$ cat src/rtl/uart1_rx_pkg.sv
// Shared UART1 definitions: receiver state encoding and line levels.
// Imported by the receiver, its synchronizer and the UART1 benches.
package uart1_rx_pkg;

    typedef enum logic [2:0] {
        ST_IDLE,
        ST_START,
        ST_DATA,
        ST_STOP,
        ST_BREAK
    } rx_state_t;

    localparam logic UART_IDLE_LVL  = 1'b1;
    localparam logic UART_START_LVL = 1'b0;
    localparam logic UART_STOP_LVL  = 1'b1;

    localparam int UART_DATA_BITS = 8;

endpackage

$ cat src/rtl/uart_sync2.sv
// Two-flop synchronizer for asynchronous UART line inputs.
// Resets to the idle line level so no false start bit is seen.
module uart_sync2
    import uart1_rx_pkg::*;
(
    input  logic clk,
    input  logic rst,
    input  logic d,
    output logic q
);

    logic meta;

    always_ff @(posedge clk or negedge rst) begin
        if (!rst) begin
            meta <= UART_IDLE_LVL;
            q    <= UART_IDLE_LVL;
        end else begin
            meta <= d;
            q    <= meta;
        end
    end

endmodule

$ cat src/rtl/uart1_rx.sv
// UART1 receiver: 8N1 framing, mid-bit sampling on an oversampled clock.
// Good frames pulse data_valid; a low stop bit pulses framing_err once.
module uart1_rx
    import uart1_rx_pkg::*;
#(
    parameter int CLKS_PER_BIT = 16,
    parameter int HALF_BIT     = CLKS_PER_BIT / 2
) (
    input  logic       clk,
    input  logic       rst,
    input  logic       serial_in,
    output logic [7:0] data_out,
    output logic       data_valid,
    output logic       framing_err,
    output logic       busy
);

    localparam int CW = $clog2(CLKS_PER_BIT);
    localparam logic [CW-1:0] CNT_LAST = CW'(CLKS_PER_BIT - 1);
    localparam logic [CW-1:0] CNT_HALF = CW'(HALF_BIT - 1);
    localparam logic [2:0]    IDX_LAST = 3'(UART_DATA_BITS - 1);

    logic rx_s;

    rx_state_t state;
    rx_state_t state_n;

    logic [CW-1:0] clk_cnt;
    logic [CW-1:0] cnt_n;
    logic [2:0]    bit_idx;
    logic [2:0]    idx_n;
    logic [7:0]    shift_reg;
    logic [7:0]    shift_n;
    logic [7:0]    dout_n;
    logic          dv_n;
    logic          fe_n;

    uart_sync2 u_sync (
        .clk (clk),
        .rst (rst),
        .d   (serial_in),
        .q   (rx_s)
    );

    always_ff @(posedge clk or negedge rst) begin
        if (!rst) begin
            state       <= ST_IDLE;
            clk_cnt     <= '0;
            bit_idx     <= '0;
            shift_reg   <= '0;
            data_out    <= 8'h00;
            data_valid  <= 1'b0;
            framing_err <= 1'b0;
        end else begin
            state       <= state_n;
            clk_cnt     <= cnt_n;
            bit_idx     <= idx_n;
            shift_reg   <= shift_n;
            data_out    <= dout_n;
            data_valid  <= dv_n;
            framing_err <= fe_n;
        end
    end

    always_comb begin
        state_n = state;
        cnt_n   = clk_cnt;
        idx_n   = bit_idx;
        shift_n = shift_reg;
        dout_n  = data_out;
        dv_n    = 1'b0;
        fe_n    = 1'b0;

        unique case (state)
            ST_IDLE: begin
                cnt_n = '0;
                idx_n = '0;
                if (rx_s == UART_START_LVL) begin
                    state_n = ST_START;
                end
            end
            ST_START: begin
                // Re-check mid start bit so short glitches are dropped.
                if (clk_cnt == CNT_HALF) begin
                    cnt_n = '0;
                    if (rx_s == UART_START_LVL) begin
                        state_n = ST_DATA;
                    end else begin
                        state_n = ST_IDLE;
                    end
                end else begin
                    cnt_n = clk_cnt + CW'(1);
                end
            end
            ST_DATA: begin
                if (clk_cnt == CNT_LAST) begin
                    cnt_n   = '0;
                    shift_n = {rx_s, shift_reg[7:1]};
                    idx_n   = bit_idx + 3'd1;
                    if (bit_idx == IDX_LAST) begin
                        state_n = ST_STOP;
                    end
                end else begin
                    cnt_n = clk_cnt + CW'(1);
                end
            end
            ST_STOP: begin
                if (clk_cnt == CNT_LAST) begin
                    cnt_n = '0;
                    if (rx_s == UART_STOP_LVL) begin
                        dout_n  = shift_reg;
                        dv_n    = 1'b1;
                        state_n = ST_IDLE;
                    end else begin
                        fe_n    = 1'b1;
                        state_n = ST_BREAK;
                    end
                end else begin
                    cnt_n = clk_cnt + CW'(1);
                end
            end
            ST_BREAK: begin
                // Hold here while the line stays low: one error per break.
                cnt_n = '0;
                if (rx_s == UART_IDLE_LVL) begin
                    state_n = ST_IDLE;
                end
            end
            default: begin
                state_n = ST_IDLE;
            end
        endcase
    end

    assign busy = (state != ST_IDLE);

endmodule

$ cat config.mk
export PLATFORM = ihp-sg13g2
export DESIGN_NAME = uart1_rx
export DESIGN_NICKNAME = d
export VERILOG_FILES = /design/src/rtl/uart1_rx_pkg.sv /design/src/rtl/uart_sync2.sv /design/src/rtl/uart1_rx.sv
export SDC_FILE = /design/constraint.sdc
export NUM_CORES = 1
export LEC_CHECK = 0
export ABC_AREA = 1
export BUFFER_PORTS_ARGS = -buffer_cell sg13g2_buf_2
export CAP_MARGIN = 30
export CELL_PAD_IN_SITES_DETAIL_PLACEMENT = 1
export CELL_PAD_IN_SITES_GLOBAL_PLACEMENT = 1
export CORE_MARGIN = 20
export CORE_UTILIZATION = 35
export CTS_BUF_LIST = sg13g2_buf_4 sg13g2_buf_8
export DETAILED_ROUTE_END_ITERATION = 7
export PLACE_DENSITY = 0.75
export SLEW_MARGIN = 5
export SYNTH_ARGS = -nofsm -noshare
export SYNTH_HDL_FRONTEND = slang
export SYNTH_SLANG_ARGS = --single-unit
$ cat constraint.sdc
create_clock -name clk -period 2.3 [get_ports clk]
set_input_delay 0.115 -clock clk [delete_from_list [all_inputs] [get_ports clk]]
set_output_delay 0.115 -clock clk [all_outputs]
set_load 0.1 [all_outputs]
==> results of run 1 <==
## how the worst max path moves through the flow
stage             endpoint  slack [ns]
4_1_cts        data_out[2]        1.10
5_1_grt        data_out[4]        0.95
6_report       data_out[2]        1.10
2_1_floorplan         busy        1.31
3_3_place_gp   data_out[3]        1.18
3_5_place_dp   data_out[4]        1.10
## cell type report
type	count	area [um^2]	area share, %
Clock inverter	2	10.9	0.400
Clock buffer	9	131	4.80
Multi-Input combinational cell	95	806	29.6
Sequential cell	30	1470	54.0
Inverter	19	114	4.20
Timing Repair Buffer	22	192	7.06
## placed cells by master (no fill, tap or decap), types with 6 or more instances in the layout
master,Yosys,routed
inv_1,17,19
nor2_1,15,15
o21ai_1,21,21
nand2_2,6,6
nand3_1,8,8
dfrbpq_1,30,30
buf_1,0,8
buf_4,1,9
nand2_1,31,31
buf_2,0,13
## per-stage QoR
| step | hold slack (ns) | std cells |
|---|---|---|
| after floorplan | 0.166 | 146 |
| after global placement | 0.187 | 165 |
| after detailed placement | 0.193 | 165 |
| after CTS | 0.103 | 177 |
| after global routing | 0.0911 | 177 |
| final | 0.108 | 177 |
## cells by family (layout without fill, tap and decap cells)
group                  after synthesis  after routing  share of synthesized area [%]
multiplexers                         1              1                          0.747
AND/OR/NAND/NOR                     68             68                           22.6
flip-flops                          30             30                           60.5
buffers and inverters               21             52                           6.28
AO/OA/AOI/OAI                       26             26                           9.87
## metal layers
metal   vias up  global-route usage [%]  part of all wire (%)
Metal1      549                       -                     -
Metal3        4                    5.75                    42
Metal5        -                       0                     0
Metal2      455                    10.8                    57
Metal4        0                       0                  0.49
## power breakdown
part,switching (W),internal [W],total (W)
sequential,0.0000282,0.000764,0.000792
clock,0.000118,0.000145,0.000264
combinational,0.000144,0.0000676,0.000212
total,0.000291,0.000977,0.00127
## worst max-delay path, delay by kind of cell (launching register included)
family	cells	cell delay [ns]
compound gates	1	0.11
simple gates	3	0.33
flops	1	0.27
buf+inv	3	0.35
==> results.py, run 1 <==
metrics = {
    "worst_setup_path": {
        "regToRegStartpoint": "state[2]",
        "setup.worst_path.start_class": "register",
        "regToRegSetupSlack_ns": 1.10,
        "critical_path.startpoint": "state[2]",
        "rr_endpoint": "data_out[2]",
        "worst_path_slowest_cell": "dfrbpq_1",
        "criticalPathCategory": "register to register",
        "end_kind": "register",
        "cp_slowest_stage_delay_ns": 0.27,
        "critical_path_arrival_ns": 1.28,
        "worstPathCellList": "inv_4 -> nand2_1 -> nor3_1 -> nand2_2 -> buf_1 -> buf_1 -> o21ai_1",
        "path_common_cell": "buf_1",
        "timing.critical_path.required_ns": 2.38,
        "cp_max_fanout": 8,
        "timing.reg2reg.worst_path_depth": 7,
    },
    "cts": {
        "cts.htree.levels": 3,
        "postCtsSetupRepairBufs": 0,
        "sinks_on_the_clock_net": 30,
        "numCtsBuffers": 9,
        "cts_tree": "done",
        "clkTransAtPathRegs_ns": 0.03,
        "cts_hold_buf": 1,
        "ctsLongestPathBuffers": 2,
        "clockRootBuffer": "buf_4",
        "cts-resized-gates": 0,
        "clock_latency_ns": 0.22,
    },
    "flow_run": {
        "maxCapViolCount": 0,
    },
    "logic_synthesis": {
        "synthDominantCellAreaShare_pct": 60.5,
        "ys_flop_type": "dfrbpq_1",
        "synth.avg_cell_area_um2": 16.6,
        "yosys-top-cells-area": "dfrbpq_1 61%, nand2_1 9.3%, o21ai_1 7.8%, nor2_1 4.5%, inv_1 3.8%",
        "synth.lib_cells_used.distinct": 17,
        "synth-seq-area-share_pct": 60.5,
        "syn-cell-area_um2": 2430,
        "netlist_top_cells_count": "31 x nand2_1, 30 x dfrbpq_1, 21 x o21ai_1",
        "yosys.cell_count.top_type": "nand2_1",
        "yosys.area.top_type": "dfrbpq_1",
        "netlist_instances": 146,
        "syn-num-nets": 149,
        "synth.ff_latch_count": 30,
        "synth-warning-count": 1,
    },
    "sta": {
        "worstMarginPinSlew_ns": 0.258,
        "fin_ws_ns": 1.10,
        "final_hold_viol_count": 0,
        "rsz_0062_raised_after_global_routing": "no",
        "achievable_frequency_mhz": 834,
        "finalCritPeriodShare_pct": 52.1,
        "drv_fanout": 0,
        "timing.clock.skew_ns": 0.00511,
        "setup_total_negative_slack_ns": 0,
        "setup_viol_count_final": 0,
        "maxSlewHeadroom_pct": 89.7,
        "finalCriticalPeriod_ns": 1.20,
        "drv_slew": 0,
    },
    "floorplan": {
        "core_box_area_um2": 6590,
        "rows": 21,
        "initial_core_util_pct": 36.8,
        "die_h_um": 123,
        "fp.dieW_um": 123,
        "floorplan.tapcells": 0,
        "io-pin-count": 14,
        "fp.dieArea_um2": 15200,
    },
    "routing": {
        "totalWireLength_mm": 3.91,
        "drt_pre_antenna_iters": 4,
        "metal4WireLength_um": 19,
        "antenna_left": 0,
        "drt_first_iter_violations": 49,
        "routedLengthmetal2_mm": 2.24,
        "wl_metal3_mm": 1.65,
        "total_number_of_vias": 1008,
        "vias_per_cell": 5.69,
        "detail_route.drc_violations": 0,
        "routedWlPerCell_um": 22.1,
    },
    "pwr": {
        "ir_drop_uv": 2850,
        "design_power_total_w": 0.00127,
        "leak_nw": 233,
        "cellPowerDensity_nw_per_um2": 466,
    },
    "finish": {
        "antennaDiodeCount": 0,
        "utilization_pct": 41.3,
        "layout-area-overhead-vs-synth_pct": 12.2,
        "layout-drive-gt1-share_pct": 17.5,
        "fillers": 472,
        "postLayoutCellArea_um2": 2720,
        "number_of_nets_in_the_layout": 180,
    },
    "global_route": {
        "antenna_found_initial": 0,
        "grt_pass1_vias": 1112,
        "grt.total_usage_pct": 3.98,
        "gr-total-overflow": 0,
        "grt_max_degree": 9,
        "grt_first_pass_wirelength_mm": 6.54,
    },
    "place": {
        "preCtsSetupSlack_ns": 1.10,
        "gp_congestion": 0.486,
        "numPortBuffers": 13,
        "cell_area_reported_after_detailed_placement_um2": 2570,
        "dp.final_hpwl_mm": 3.00,
    },
    "status": {
        "status": "finished clean",
    },
    "worst_hold_path": {
        "timing.hold.worst.class": "input pin to asynchronous set/reset pin",
    },
}
Power figures use the tool's default switching activity.
==> run 2, diff against run 1 <==
--- a/config.mk
+++ b/config.mk
@@ -5,7 +5,7 @@
 export SDC_FILE = /design/constraint.sdc
 export NUM_CORES = 1
 export LEC_CHECK = 0
-export ABC_AREA = 1
+export ABC_AREA = 0
 export BUFFER_PORTS_ARGS = -buffer_cell sg13g2_buf_2
 export CAP_MARGIN = 30
 export CELL_PAD_IN_SITES_DETAIL_PLACEMENT = 1
@@ -14,7 +14,7 @@
 export CORE_UTILIZATION = 35
 export CTS_BUF_LIST = sg13g2_buf_4 sg13g2_buf_8
 export DETAILED_ROUTE_END_ITERATION = 7
-export PLACE_DENSITY = 0.75
+export PLACE_DENSITY = 0.73
 export SLEW_MARGIN = 5
 export SYNTH_ARGS = -nofsm -noshare
 export SYNTH_HDL_FRONTEND = slang
==> constraint.sdc (replaced) <==
create_clock -name clk -period 1.2 [get_ports clk]
set_input_delay 0.06 -clock clk [delete_from_list [all_inputs] [get_ports clk]]
set_output_delay 0.06 -clock clk [all_outputs]
set_load 0.1 [all_outputs]
==> results.py, run 2 <==
metrics = {
    "sta": {
        "setup_viol_count_final": 0,
        "achievable_frequency_mhz": 875,
        "fin_hold_ws_ns": 0.0752,
        "fin_ws_ns": 0.0578,
        "finalCritPeriodShare_pct": 95.2,
        "finalCriticalPeriod_ns": 1.14,
        "timing.clock.skew_ns": 0.00696,
        "drv_slew": 0,
        "worstMarginPinSlew_ns": 0.235,
        "maxSlewHeadroom_pct": 90.6,
        "final_hold_viol_count": 0,
        "drv_fanout": 0,
    },
    "finish": {
        "mostFrequentLayoutCells": "30 x dfrbpq_1, 17 x mux2_1, 15 x buf_2, 12 x buf_1",
        "fillers": 408,
        "layout-area-overhead-vs-synth_pct": 16.0,
        "layout.cells.most_common": "dfrbpq_1",
        "layout-drive-gt1-share_pct": 20.8,
        "number_of_nets_in_the_layout": 147,
        "antennaDiodeCount": 0,
    },
    "logic_synthesis": {
        "synth.avg_cell_area_um2": 22.0,
        "synth.lib_cells_used.distinct": 27,
        "yosys-top-cells-area": "dfrbpq_1 63%, mux2_1 13%, nand3_1 3.5%, o21ai_1 3.1%, nand2_1 1.9%",
        "netlist_instances": 107,
        "yosys.cell_count.top_type": "dfrbpq_1",
        "syn-num-nets": 110,
        "ys_flop_type": "dfrbpq_1",
        "synth-warning-count": 1,
        "synth.ff_latch_count": 30,
        "yosys.area.top_type": "dfrbpq_1",
        "synth-seq-area-share_pct": 62.5,
        "synthDominantCellAreaShare_pct": 62.5,
        "syn-cell-area_um2": 2350,
        "netlist_top_cells_count": "30 x dfrbpq_1, 17 x mux2_1, 9 x nand3_1",
    },
    "place": {
        "preCtsSetupSlack_ns": 0.0383,
        "dp.final_hpwl_mm": 2.82,
        "numPortBuffers": 13,
        "gp_congestion": 0.472,
    },
    "cts": {
        "clockRootBuffer": "buf_4",
        "ctsLongestPathBuffers": 2,
        "sinks_on_the_clock_net": 30,
        "clkTransAtPathRegs_ns": 0.04,
        "cts.htree.levels": 3,
        "cts_tree": "done",
        "clock_latency_ns": 0.22,
        "numCtsBuffers": 9,
    },
    "worst_setup_path": {
        "setup.worst_path.start_class": "register",
        "timing.reg2reg.worst_path_depth": 5,
        "end_kind": "register",
        "critical_path_arrival_ns": 1.24,
        "rr_endpoint": "data_out[2]",
        "worstPathCellList": "and4_2 -> nand3_1 -> nor3_2 -> buf_2 -> mux2_1",
        "criticalPathCategory": "register to register",
        "cp_slowest_stage_delay_ns": 0.21,
        "regToRegStartpoint": "clk_cnt[2]",
        "worst_path_slowest_cell": "nand3_1",
        "cp_max_fanout": 4,
        "timing.critical_path.required_ns": 1.30,
        "regToRegSetupSlack_ns": 0.06,
    },
    "routing": {
        "wl_metal3_mm": 1.52,
        "detail_route.drc_violations": 0,
        "drt_first_iter_violations": 42,
        "antenna_left": 0,
        "routedLengthmetal2_mm": 2.21,
        "totalWireLength_mm": 3.77,
        "routedWlPerCell_um": 26.2,
        "total_number_of_vias": 890,
        "metal4WireLength_um": 37,
        "vias_per_cell": 6.18,
        "drt_pre_antenna_iters": 4,
    },
    "floorplan": {
        "floorplan.tapcells": 0,
        "fp.dieW_um": 122,
        "initial_core_util_pct": 38.1,
        "rows": 20,
        "core_box_area_um2": 6170,
        "io-pin-count": 14,
        "fp.dieArea_um2": 14900,
        "die_h_um": 122,
    },
    "pwr": {
        "ir_drop_uv": 5340,
        "leak_nw": 217,
        "cellPowerDensity_nw_per_um2": 935,
    },
    "worst_hold_path": {
        "timing.hold.worst.class": "input pin to asynchronous set/reset pin",
    },
    "global_route": {
        "antenna_found_initial": 0,
        "grt.total_usage_pct": 3.93,
        "grt_pass1_vias": 953,
        "gr-total-overflow": 0,
        "grt_max_degree": 9,
        "grt_first_pass_wirelength_mm": 6.05,
    },
    "flow_run": {
        "maxCapViolCount": 0,
    },
    "status": {
        "status": "finished clean",
    },
}
==> run 2: cell types whose count changed after synthesis, moves of 2 or more <==
cell and delta:
mux2_1 +16, xnor2_1 +2, a21oi_1 -2, inv_1 -12, xor2_1 +2, nand2_2 -6
nor2_1 -9, o21ai_1 -13, nor3_1 -2, and2_1 +2, buf_1 +2, nand2_1 -25
==> run 2: how the worst max path moves through the flow <==
stage	from	endpoint	slack (ns)	depth (start not counted)
4_1_cts	clk_cnt[2]	data_out[2]	0.03	5
2_1_floorplan	clk_cnt[3]	shift_reg[0]	0.08	4
3_3_place_gp	clk_cnt[3]	data_out[1]	0.07	5
6_report	clk_cnt[2]	data_out[2]	0.06	5
3_5_place_dp	clk_cnt[2]	data_out[4]	0.04	5
5_1_grt	clk_cnt[2]	data_out[4]	-0.02	5
==> run 2: routing by layer <==
| layer | track usage (%) | share of wire, % |
|---|---|---|
| Metal2 | 10.7 | 59 |
| Metal3 | 5.64 | 40 |
| Metal4 | 0 | 0.98 |
| Metal5 | 0 | 0 |
==> run 2: report_power, final <==
group          switching, W  total [W]  internal [W]
registers         0.0000652    0.00160       0.00153
clock network      0.000238   0.000517      0.000279
logic              0.000263   0.000438      0.000176
==> run 2: critical path, delay by kind of cell, from the launching register on <==
kind	cells	cell delay, ns
DFF	1	0.19
buffers and inverters	1	0.14
and+or+nand+nor	3	0.53
muxes	1	0.17
==> run 2: what timing repair did <==
action                     CTS  global route
setup buffers                0             1
hold buffers                 1             0
setup endpoints to repair    0            10
resized for setup            0             2
hold endpoints to repair     1             0
==> run 2: layout make-up <==
type                    instances  area [um^2]  share of cell area (%)
flip-flops and latches         30         1470                    53.9
clock inverters                 2         10.9                   0.399
multi-input cells              68          815                    29.9
repair buffers                 29          263                    9.65
clock buffers                   9          131                    4.79
inverters                       6         38.1                    1.40
==> run 2: through the flow <==
step           TNS [ns]  utilization, %  total power (W)  cells  cell area, um^2
6_report              0            44.2          0.00255    144             2730
5_1_grt          -0.122            44.2          0.00267    144             2730
4_1_cts               0            43.8          0.00257    143             2700
3_5_place_dp          0            41.2          0.00205    131             2540
3_3_place_gp          0            41.2          0.00202    131             2540
2_1_floorplan         0               -          0.00190    107             2350
==> run 2: cell families (layout without fill, tap and decap cells) <==
group	Yosys count	after routing	share of synthesized area, %
AND/OR/NAND/NOR	33	33	12.7
flip-flops	30	30	62.5
multiplexers	18	18	14.0
AO/OA/AOI/OAI	13	13	5.48
buffers and inverters	9	46	2.85
XOR/XNOR	4	4	2.47
